`src/rtl/branch_predict_unit_pkg.sv`:
```
// Shared condition codes, 2-bit counter encodings and the counter update rule
// for the branch resolution / prediction block.
package branch_pkg;

    localparam logic [2:0] COND_BEQ  = 3'b000;
    localparam logic [2:0] COND_BNE  = 3'b001;
    localparam logic [2:0] COND_JMP  = 3'b010;
    localparam logic [2:0] COND_NOP  = 3'b011;
    localparam logic [2:0] COND_BLT  = 3'b100;
    localparam logic [2:0] COND_BGE  = 3'b101;
    localparam logic [2:0] COND_BLTU = 3'b110;
    localparam logic [2:0] COND_BGEU = 3'b111;

    localparam logic [1:0] SNT = 2'b00;
    localparam logic [1:0] WNT = 2'b01;
    localparam logic [1:0] WT  = 2'b10;
    localparam logic [1:0] ST  = 2'b11;

    localparam logic [1:0] BHT_RST = WNT;

    // Saturating up/down step of a 2-bit predictor counter.
    function automatic logic [1:0] ctr_next(input logic [1:0] c, input logic taken);
        if (taken) return (c == ST) ? ST : c + 2'd1;
        else       return (c == SNT) ? SNT : c - 2'd1;
    endfunction

endpackage

```
`src/rtl/branch_predict_unit_bht.sv`:
```
// Direct-mapped table of 2-bit saturating counters: combinational read,
// synchronous update, synchronous active-low reset of every entry to WNT.
module bht_2bit
    import branch_pkg::*;
#(
    parameter int BHT_IDX = 4
) (
    input  logic               clk,
    input  logic               rst_n,
    input  logic [BHT_IDX-1:0] rd_idx,
    output logic [1:0]         rd_ctr,
    input  logic               wr_en,
    input  logic [BHT_IDX-1:0] wr_idx,
    input  logic               wr_taken
);

    localparam int DEPTH = 2 ** BHT_IDX;

    logic [1:0] tbl [DEPTH];

    // Read sees the stored value, so a same-cycle update is not forwarded.
    assign rd_ctr = tbl[rd_idx];

    always_ff @(posedge clk) begin
        if (!rst_n) begin
            for (int i = 0; i < DEPTH; i++) tbl[i] <= BHT_RST;
        end else if (wr_en) begin
            tbl[wr_idx] <= ctr_next(tbl[wr_idx], wr_taken);
        end
    end

endmodule

```
`src/rtl/branch_predict_unit.sv`:
```
// EX-stage branch resolver with a 2-bit BHT: registered outcome, mispredict,
// flush and redirect one cycle after accept, plus a saturating mispredict count.
module branch_predict_unit
    import branch_pkg::*;
#(
    parameter int WIDTH     = 8,
    parameter int PC_WIDTH  = 8,
    parameter int BHT_IDX   = 4,
    parameter int PC_INC    = 1,
    parameter int CNT_WIDTH = 16
) (
    input  logic                 clk,
    input  logic                 rst_n,
    input  logic [PC_WIDTH-1:0]  if_pc,
    output logic                 if_pred_taken,
    input  logic                 ex_valid,
    input  logic                 ex_stall,
    input  logic [2:0]           ex_cond,
    input  logic [WIDTH-1:0]     ex_a,
    input  logic [WIDTH-1:0]     ex_b,
    input  logic [PC_WIDTH-1:0]  ex_pc,
    input  logic [PC_WIDTH-1:0]  ex_target,
    input  logic                 ex_pred_taken,
    output logic                 res_valid,
    output logic                 res_taken,
    output logic                 mispredict,
    output logic                 flush,
    output logic [PC_WIDTH-1:0]  redirect_pc,
    output logic [CNT_WIDTH-1:0] mispredict_cnt
);

    logic       accept;
    logic       taken;
    logic       mis;
    logic [1:0] if_ctr;

    // Only the index bits of each PC address the table.
    logic unused_pc_bits;
    assign unused_pc_bits = ^{if_pc[PC_WIDTH-1:BHT_IDX], ex_pc[PC_WIDTH-1:BHT_IDX], if_ctr[0]};

    assign accept        = ex_valid && !ex_stall;
    assign mis           = taken != ex_pred_taken;
    assign if_pred_taken = if_ctr[1];

    always_comb begin
        taken = 1'b0;
        case (ex_cond)
            COND_BEQ:  taken = ex_a == ex_b;
            COND_BNE:  taken = ex_a != ex_b;
            COND_JMP:  taken = 1'b1;
            COND_NOP:  taken = 1'b0;
            COND_BLT:  taken = $signed(ex_a) <  $signed(ex_b);
            COND_BGE:  taken = $signed(ex_a) >= $signed(ex_b);
            COND_BLTU: taken = ex_a <  ex_b;
            COND_BGEU: taken = ex_a >= ex_b;
            default:   taken = 1'b0;
        endcase
    end

    bht_2bit #(.BHT_IDX(BHT_IDX)) u_bht (
        .clk      (clk),
        .rst_n    (rst_n),
        .rd_idx   (if_pc[BHT_IDX-1:0]),
        .rd_ctr   (if_ctr),
        .wr_en    (accept),
        .wr_idx   (ex_pc[BHT_IDX-1:0]),
        .wr_taken (taken)
    );

    // Pulses drop every non-accept cycle; outcome and redirect hold.
    always_ff @(posedge clk) begin
        if (!rst_n) begin
            res_valid      <= 1'b0;
            res_taken      <= 1'b0;
            mispredict     <= 1'b0;
            flush          <= 1'b0;
            redirect_pc    <= '0;
            mispredict_cnt <= '0;
        end else begin
            res_valid  <= accept;
            mispredict <= accept && mis;
            flush      <= accept && mis;
            if (accept) begin
                res_taken   <= taken;
                redirect_pc <= taken ? ex_target : ex_pc + PC_WIDTH'(PC_INC);
                if (mis && mispredict_cnt != '1) mispredict_cnt <= mispredict_cnt + 1'b1;
            end
        end
    end

endmodule

```
`config.mk`:
```
export PLATFORM = asap7
export DESIGN_NAME = branch_predict_unit
export DESIGN_NICKNAME = d
export VERILOG_FILES = /design/src/rtl/branch_predict_unit_pkg.sv /design/src/rtl/branch_predict_unit_bht.sv /design/src/rtl/branch_predict_unit.sv
export SDC_FILE = /design/constraint.sdc
export NUM_CORES = 1
export LEC_CHECK = 0
export ABC_AREA = 1
export CORE_ASPECT_RATIO = 0.6
export CORE_UTILIZATION = 43
export CORNER = TC
export CTS_CLUSTER_SIZE = 12
export DETAILED_ROUTE_END_ITERATION = 6
export DONT_BUFFER_PORTS = 1
export PLACE_DENSITY = 0.57
export SLEW_MARGIN = 20
export SYNTH_ARGS = -nofsm -noshare
export SYNTH_HDL_FRONTEND = slang
export SYNTH_SLANG_ARGS = --single-unit
```
`constraint.sdc`:
```
# times in ps, capacitances in fF
create_clock -name clk -period 502 [get_ports clk]
set_clock_uncertainty 5 [all_clocks]
set_input_delay 50.2 -clock clk [delete_from_list [all_inputs] [get_ports clk]]
set_output_delay 50.2 -clock clk [all_outputs]
set_load 1 [all_outputs]
```
Yosys cells after proc, flatten, opt, wreduce, memory -nomap -nowiden
Memories as Yosys holds them, arrays and structs flattened.
Index checks and enable logic that the tools add are counted.
- flip-flop bits (word level): 27
- RAM bits: 32
- output and inout bits: 29
- logic and storage cells: 48
- memories kept: 1
- memory list (name ; words ; width ; read ports ; clocked after memory_dff ; wr ports ; RTL line ; RTL):
    u_bht.tbl ; 16 ; 2 ; 2 ; 0 ; 16 ; branch_predict_unit_bht.sv:19 ; logic [1:0] tbl [DEPTH];
- $add $sub $neg: 4
- order comparisons: 4
- eq/ne operators: 12
- multiplexer cells: 14
- reductions and logical operators: 8
- operators with widths (kind ; count):
    $add 16x1->16 const B ; 1
    $ge 8x8->1 ; 2
    $lt 8x8->1 ; 2
    $ne 16x16->1 const B ; 1
    $eq 3x3->1 const B ; 4
    $mux 2 ; 6
    $add 8x1->8 const B ; 1
    $eq 8x8->1 ; 1
    $mux 8 ; 1
    $ne 8x8->1 ; 1
    $pmux 1 s8 ; 1
    $eq 3x2->1 const B ; 2
    $mux 1 ; 5
    $mux 4 ; 1
    $eq 3x1->1 const B ; 1
    $logic_and 1x1->1 ; 3
    $logic_not 3->1 ; 1
    $add 2x1->2 const B ; 1
    $eq 2x2->1 const B ; 1
    $logic_not 2->1 ; 1
    $reduce_and 2->1 ; 1
    $reduce_or 2->1 ; 1
    $sub 2x1->2 const B ; 1
    $logic_not 1->1 ; 1
    $ne 1x1->1 ; 1

Depth between registers and ports, before layout
Gate-level depths: netlist of the first run.
- depth after elaboration: 7
- mapped depth: 14
- depth with buffers taken out: 14

Modules after synthesis
Synthesis of the first run repeated with hierarchy kept, for this count alone.
- cells, all modules: 639
- area total of the unflattened synthesis: 73.775 sq um
- by module, submodules not included (module ; times used ; cells an instance ; area each (sq um) ; sequential area each (sq um)):
    branch_predict_unit ; 1 ; 347 ; 39.978 ; 7.873
    bht_2bit ; 1 ; 292 ; 33.796 ; 9.331

Worst setup path after synthesis of the first run
No wires, ideal clock.
- path kind: flip-flop to flip-flop
- start: register mispredict_cnt[0]
- end: register mispredict_cnt[6]
- library setup time: 21.5 ps
- arrival time: 328.8 ps
- required time: 475.5 ps
- path slack: 146.7 ps
- cell stages (with the launch flop): 12
- buffers on the path: 2
- clock period less this slack: 355.3 ps
- path through: DFFHQNx1 -> NOR2x1 -> AND3x2 -> NAND2x1 -> NOR2x1 -> NAND3x1 -> NOR2x1 -> AND4x1 -> BUFx4f -> BUFx3 -> OAI21x1 -> AOI21x1
- longest elaborated chain between the ends: 3
- ends and longest elaborated chain (item ; RTL line ; RTL):
    start, declared ; branch_predict_unit.sv:29 ; output logic [CNT_WIDTH-1:0] mispredict_cnt
    start signal, assigned ; branch_predict_unit.sv:86 ; if (mis && mispredict_cnt != '1) mispredict_cnt <= mispredict_cnt + 1'b1;
    parallel branches: the longest is 3 deep, another holds $add 16x1->16 ; - ;
Several ways; the timed one is not identified.
A chain may end at the register's enable or synchronous reset.

Worst setup path in the final report of the first run
- start: register mispredict_cnt[0]
- end: register mispredict_cnt[12]
The elaborated chain is that of the path after synthesis.

==> results.cfg, run 1 <==
[run_status]
status = complete, no violations

[global_routing]
grt_pass1_vias = 4199
grt_first_pass_wirelength_um = 2140
grt_max_degree = 40
grt-ovfl-total = 0
track_usage_pct = 8.16

[final_layout]
fill_cells = 764
area_growth_pct = 4.66
antenna_cells = 0
layout-drive-gt1-share_pct = 17.4
layout.area.seq_sq_um = 17.2
fin_area_sq_um = 67.1
multi_input_area_sq_um = 40.2
layout.nets = 602

[synthesis]
async_reset_ff_share_pct = 0
synth_seq_area_share_pct = 26.8
yosysWarnings = 1
syn_area_sq_um = 64.1
syn_nets = 603
synth-seq-cells = 59
synthCells = 555
synth_area_per_cell_sq_um = 0.116
yosys.cell_types.count = 36
synthFlopType = DFFHQNx1

[setup_path]
critPathSlowestCell = DFFHQNx1
critPathKind = reg -> reg
reg2reg_depth = 12
worstPathRequired_ps = 547
slowest_delay_ps = 70
cp.arrival_ps = 450
crit_path_end_kind = flop
r2r-start = mispredict_cnt[0]
crit_top_cell = NOR2x1
critPathLaunchType = flop
r2r_end = mispredict_cnt[12]
cp_num_buf_inv = 2
crit_family = simple AND/OR/NAND/NOR gates
crit_path_max_fanout = 15
ff2ff_setup_slack_ps = 97
cp_cell_sequence = NOR2x1 -> AND3x2 -> NAND2x1 -> NOR2x1 -> NAND3x1 -> NOR2x1 -> AND4x1 -> BUFx6f -> INVx4 -> NAND2x1 -> OAI21x1 -> AOI21x1

[power_and_ir_drop]
ir_drop_uv = 1540
pwr_density_cell_nw_per_um2 = 5410
p_leak_nw = 56.4

[floorplanning]
dieWidth_um = 17.8
ios = 77
initial_core_util_pct = 44.5
dieHeight_um = 11.5
coreArea_sq_um = 144
rows = 34
die-area_sq_um = 204

[sta]
drv_slew = 0
fin_setup_tns_ps = 0
rsz0062_at_grt = false
fmax_mhz = 2470
post-route-min-period_ps = 405
tightest_slew_ps = 206
finalCritPeriodShare_pct = 80.6
setup_ws_ps = 97.3
slew_headroom_pct = 35.5
hold_slack_ps = 9.22
setup_violations = 0
hold_viol_final = 0

[place]
pre_cts_slack_ps = 99.3
dp_hpwl_um = 1030
place_congestion = 0.547
portBuffers = 0
dpl_cell_area_sq_um = 64.1

[cts]
clk_path_buf_depth = 2
clk_pin_slew_worst_paths_ps = 24
numCtsBuffers = 9
cts.htree.levels = 3
cts_tree = done
cts_root_buffer = BUFx4
clkLatencyLatePin_ps = 63
clkSinkCount = 59
cts_resized = 0

[drt]
first_iter_violations = 107
wl_per_cell_um = 2.16
wl_um = 1360
vias_per_cell = 7.22
final_antenna_net_count = 0
num_vias = 4528
dr.pass1.iters = 3
drc_errors = 0

[hold_path]
hp-class = in -> reg
hold_end = redirect_pc[2]
min-delay-start = ex_target[2]
holdPathStages = 3

[job]
max-cap-violations = 0
==> sequential cells by signal, indices dropped and copies added (netlist names) <==
name            cells
res_valid           1
mispredict_cnt     16
u_bht.tbl          32
flush               1
res_taken           1
redirect_pc         8
==> cell usage after synthesis, types with 13 or more instances <==
cell,number,area [sq um]
DFFHQNx1,59,17.2
OA21x2,16,1.63
NOR2x1,45,3.94
XOR2x2,19,3.05
OR3x1,29,2.54
BUFx2,13,0.948
AND3x1,31,2.71
NAND2x1,44,3.85
NAND3x1,15,2.41
AO21x1,30,2.62
OAI21x1,45,5.25
AOI21x1,56,6.53
INVx1,93,4.07
==> layer usage <==
metal | wire length, um | track usage (%) | up-vias | part of all wire (%)
M6 | 0 | 0 | 0 | 0
M2 | 608 | 20.5 | 2432 | 45
M4 | 150 | 4.16 | 53 | 11
M3 | 534 | 13.1 | 228 | 39
M5 | 63 | 2.59 | 0 | 4.6
M7 | 0 | 0 | - | 0
M1 | - | - | 1815 | -
==> power by group <==
| group | leakage (nW) | switching (mW) | internal [mW] |
|---|---|---|---|
| registers | 12.9 | 0.00184 | 0.142 |
| clock network | 3.30 | 0.0578 | 0.0881 |
| logic | 40.2 | 0.0462 | 0.0268 |
==> worst max path at each step <==
stage	depth (start not counted)	slack [ps]	start	end
after detailed placement	12	99	mispredict_cnt[0]	mispredict_cnt[12]
final	12	97	mispredict_cnt[0]	mispredict_cnt[12]
after CTS	12	99	mispredict_cnt[0]	mispredict_cnt[12]
after floorplan	11	147	mispredict_cnt[0]	mispredict_cnt[6]
after global routing	12	79	mispredict_cnt[0]	mispredict_cnt[12]
after global placement	12	107	mispredict_cnt[0]	mispredict_cnt[12]
==> layout by cell type (no fill, tap or decap), drive strengths merged, types with 8 or more instances in the layout <==
cell	count
OAI21	45
AO21	30
INV	100
NOR2	49
AND2	8
AOI21	56
NAND2	45
OR3	29
NAND3	15
XOR2	19
OA21	16
BUF	25
AND3	32
DFFHQN	59
==> cell families (layout without fill, tap and decap cells) <==
logic type	after synthesis	count (layout)	share of synthesized area [%]
simple gates	188	188	28.3
xor+xnor	25	25	6.25
buf+inv	121	125	10.5
flops	59	59	26.8
fa+ha+maj	1	1	0.205
compound gates	161	161	27.9
==> per-stage QoR <==
stage / instances / utilization (%) / power, mW
floorplan: 555 / - / 0.219
global placement: 603 / 44.5 / 0.220
detailed placement: 603 / 44.5 / 0.221
CTS: 626 / 46.5 / 0.364
global route: 627 / 46.5 / 0.373
finish: 627 / 46.5 / 0.363
==> worst reg2reg max path: cells and delay by family (launching register included) <==
kind / cells / stage delay (ps)
DFF: 1 / 70
AOI/OAI and AO/OA: 2 / 30
and+or+nand+nor: 8 / 224
buffers and inverters: 2 / 62
==> cell type report <==
type | instances | area share (%)
inverter | 98 | 6.60
clock inverter | 2 | 0.326
timing repair buffer | 11 | 1.35
clock buffer | 14 | 3.26
multi-input combinational | 375 | 59.9
tap | 68 | 2.95
sequential | 59 | 25.6
==> repair_timing <==
action / 4_1_cts / 5_1_grt
endpoints found under the hold margin: 16 / 2
setup buffers: 0 / 0
hold buffers: 7 / 1
(Power assumes the default switching activity.)
==> inputs of run 2 (changes only) <==
--- a/config.mk
+++ b/config.mk
@@ -5,7 +5,7 @@
 export SDC_FILE = /design/constraint.sdc
 export NUM_CORES = 1
 export LEC_CHECK = 0
-export ABC_AREA = 1
+export ABC_AREA = 0
 export CORE_ASPECT_RATIO = 0.6
 export CORE_UTILIZATION = 43
 export CORNER = TC
==> constraint.sdc (replaced) <==
# times in ps, capacitances in fF
create_clock -name clk -period 390 [get_ports clk]
set_clock_uncertainty 5 [all_clocks]
set_input_delay 39 -clock clk [delete_from_list [all_inputs] [get_ports clk]]
set_output_delay 39 -clock clk [all_outputs]
set_load 1 [all_outputs]
==> results.cfg, run 2 <==
[run_status]
status = finished, violations left
violations = hold timing, setup timing

[hold_path]
hp-class = in -> reg

[drt]
wl_m4_um = 163
wl_per_cell_um = 2.10
top_layer = M5
final_antenna_net_count = 0
drc_errors = 0
first_iter_violations = 96
dr.pass1.iters = 4
num_vias = 4468
wl_m3_um = 498
wl_m2_um = 584
wl_um = 1290
vias_per_cell = 7.28

[floorplanning]
initial_core_util_pct = 43.8
dieWidth_um = 16.6
ios = 77
coreArea_sq_um = 126
die-area_sq_um = 179
rows = 32
dieHeight_um = 10.8

[synthesis]
synthTopCellsByCount = INVx1, DFFHQNx1, AND3x1
synth-seq-cells = 59
synthCells = 482
synth.most_common_cell = INVx1
synth_top_area_share_pct = 31.3
syn_area_sq_um = 55.0
yosys-top-cells-area = DFFHQNx1, INVx1, AND3x1
synth_seq_area_share_pct = 31.3
yosys.cell_types.count = 37
async_reset_ff_share_pct = 0
syn_nets = 530
yosysWarnings = 1
synthFlopType = DFFHQNx1
synth_area_per_cell_sq_um = 0.114
synth_area_leader_cell = DFFHQNx1

[final_layout]
fill_cells = 684
final_cell_mix = INVx1, DFFHQNx1, AND3x1, AO21x1, BUFx2
layout_commonest_cell = INVx1
layout-drive-gt1-share_pct = 35.6
reg.largest.list = u_bht.tbl x32, mispredict_cnt x16, redirect_pc x8
antenna_cells = 0
area_growth_pct = 16.2
layout.nets = 593
largest_reg_flops = 32
regMostFlops = u_bht.tbl

[sta]
setup_violations = 10
finalCritPeriodShare_pct = 102
post-route-min-period_ps = 397
fmax_mhz = 2520
tightest_slew_ps = 112
hold_viol_final = 14
setup_ws_ps = -7.50
slew_headroom_pct = 65.0
rsz0062_at_grt = true
drv_slew = 0
hold_slack_ps = -27.8

[setup_path]
cp_cell_sequence = OR5x1 -> OR3x1 -> OR2x2 -> OR4x1 -> NOR2x1 -> AO21x2 -> OR4x1 -> AND2x6 -> BUFx6f -> OR3x1 -> AND3x2
ff2ff_setup_slack_ps = -7
crit_path_max_fanout = 5
cp.arrival_ps = 445
critPathKind = reg -> reg
critPathLaunchType = flop
crit_path_end_kind = flop
worstPathRequired_ps = 437
critPathSlowestCell = DFFHQNx1
slowest_delay_ps = 56

[cts]
cts_root_buffer = BUFx4
clk_pin_slew_worst_paths_ps = 25
hold_buffers = 35
cts.htree.levels = 3
clkLatencyLatePin_ps = 64
cts_tree = done
clk_path_buf_depth = 2
numCtsBuffers = 9
clkSinkCount = 59

[power_and_ir_drop]
pwr_density_cell_nw_per_um2 = 6930
p_leak_nw = 63.0
ir_drop_uv = 3180

[place]
pre_cts_slack_ps = -19.7
dp_hpwl_um = 933
place_congestion = 0.607
portBuffers = 0

[global_routing]
grt-ovfl-total = 0
grt_pass1_vias = 3939
grt_max_degree = 57
track_usage_pct = 8.92
grt_first_pass_wirelength_um = 2000

[job]
max-cap-violations = 0
[run 2: kinds of logic (layout without fill, tap and decap cells)]
family	Yosys count	count (layout)	synth area share (%)
compound gates	132	132	27.4
xor+xnor	14	14	4.08
fa+ha+maj	4	4	0.954
buf+inv	120	188	11.1
flops	59	59	31.3
simple gates	153	153	25.2
[run 2: stage by stage]
| step | total power, mW | util, % | setup TNS [ps] | cells | cell area, sq um |
|---|---|---|---|---|---|
| 2_1_floorplan | 0.258 | - | -291 | 482 | 55.0 |
| 3_3_place_gp | 0.264 | 45.7 | -60.8 | 548 | 57.3 |
| 3_5_place_dp | 0.264 | 45.7 | -118 | 548 | 57.3 |
| 4_1_cts | 0.445 | 50.7 | -6.37 | 611 | 63.6 |
| 5_1_grt | 0.454 | 51.0 | -167 | 614 | 63.9 |
| 6_report | 0.443 | 51.0 | -45.6 | 614 | 63.9 |
[run 2: cell type report]
cell class,count,area (sq um),area share (%)
multi-input combinational,303,31.8,49.7
sequential,59,17.2,26.9
timing repair buffer,74,6.55,10.2
inverter,98,4.29,6.70
tap,64,1.87,2.92
clock buffer,11,1.79,2.80
clock inverter,5,0.467,0.730
[run 2: where the power goes]
| group | internal [mW] | leakage, nW | total, mW | switching (mW) |
|---|---|---|---|---|
| logic | 0.0405 | 47.0 | 0.0798 | 0.0393 |
| registers | 0.183 | 12.9 | 0.185 | 0.00193 |
| clock network | 0.0993 | 3.07 | 0.178 | 0.0791 |
[run 2: per-layer routing]
layer  vias to the layer above  track usage (%)
M7                           -                0
M1                        1769                -
M3                         286             14.1
M2                        2369             22.7
M4                          44             4.71
M5                           0             2.42
M6                           0                0
[run 2: final timing paths]
path                            depth (start not counted)                  to              start
worst max-delay path                                   11  mispredict_cnt[14]  mispredict_cnt[4]
worst min-delay path                                    1  mispredict_cnt[12]              rst_n
worst max register to register                         11  mispredict_cnt[14]  mispredict_cnt[4]
worst min register to register                          1      redirect_pc[2]     redirect_pc[2]
[run 2: repair_timing]
item	4_1_cts	5_1_grt
pin swaps	10	10
setup endpoints to repair	13	14
resized for setup	11	2
setup buffers	12	3
hold endpoints to repair	41	13
[run 2: worst max-delay path, delay by kind of cell (launching register included)]
family / cells / cell delay (ps)
flip-flops: 1 / 56
AND/OR/NAND/NOR: 9 / 277
AO/OA/AOI/OAI: 1 / 27
buffers and inverters: 1 / 20
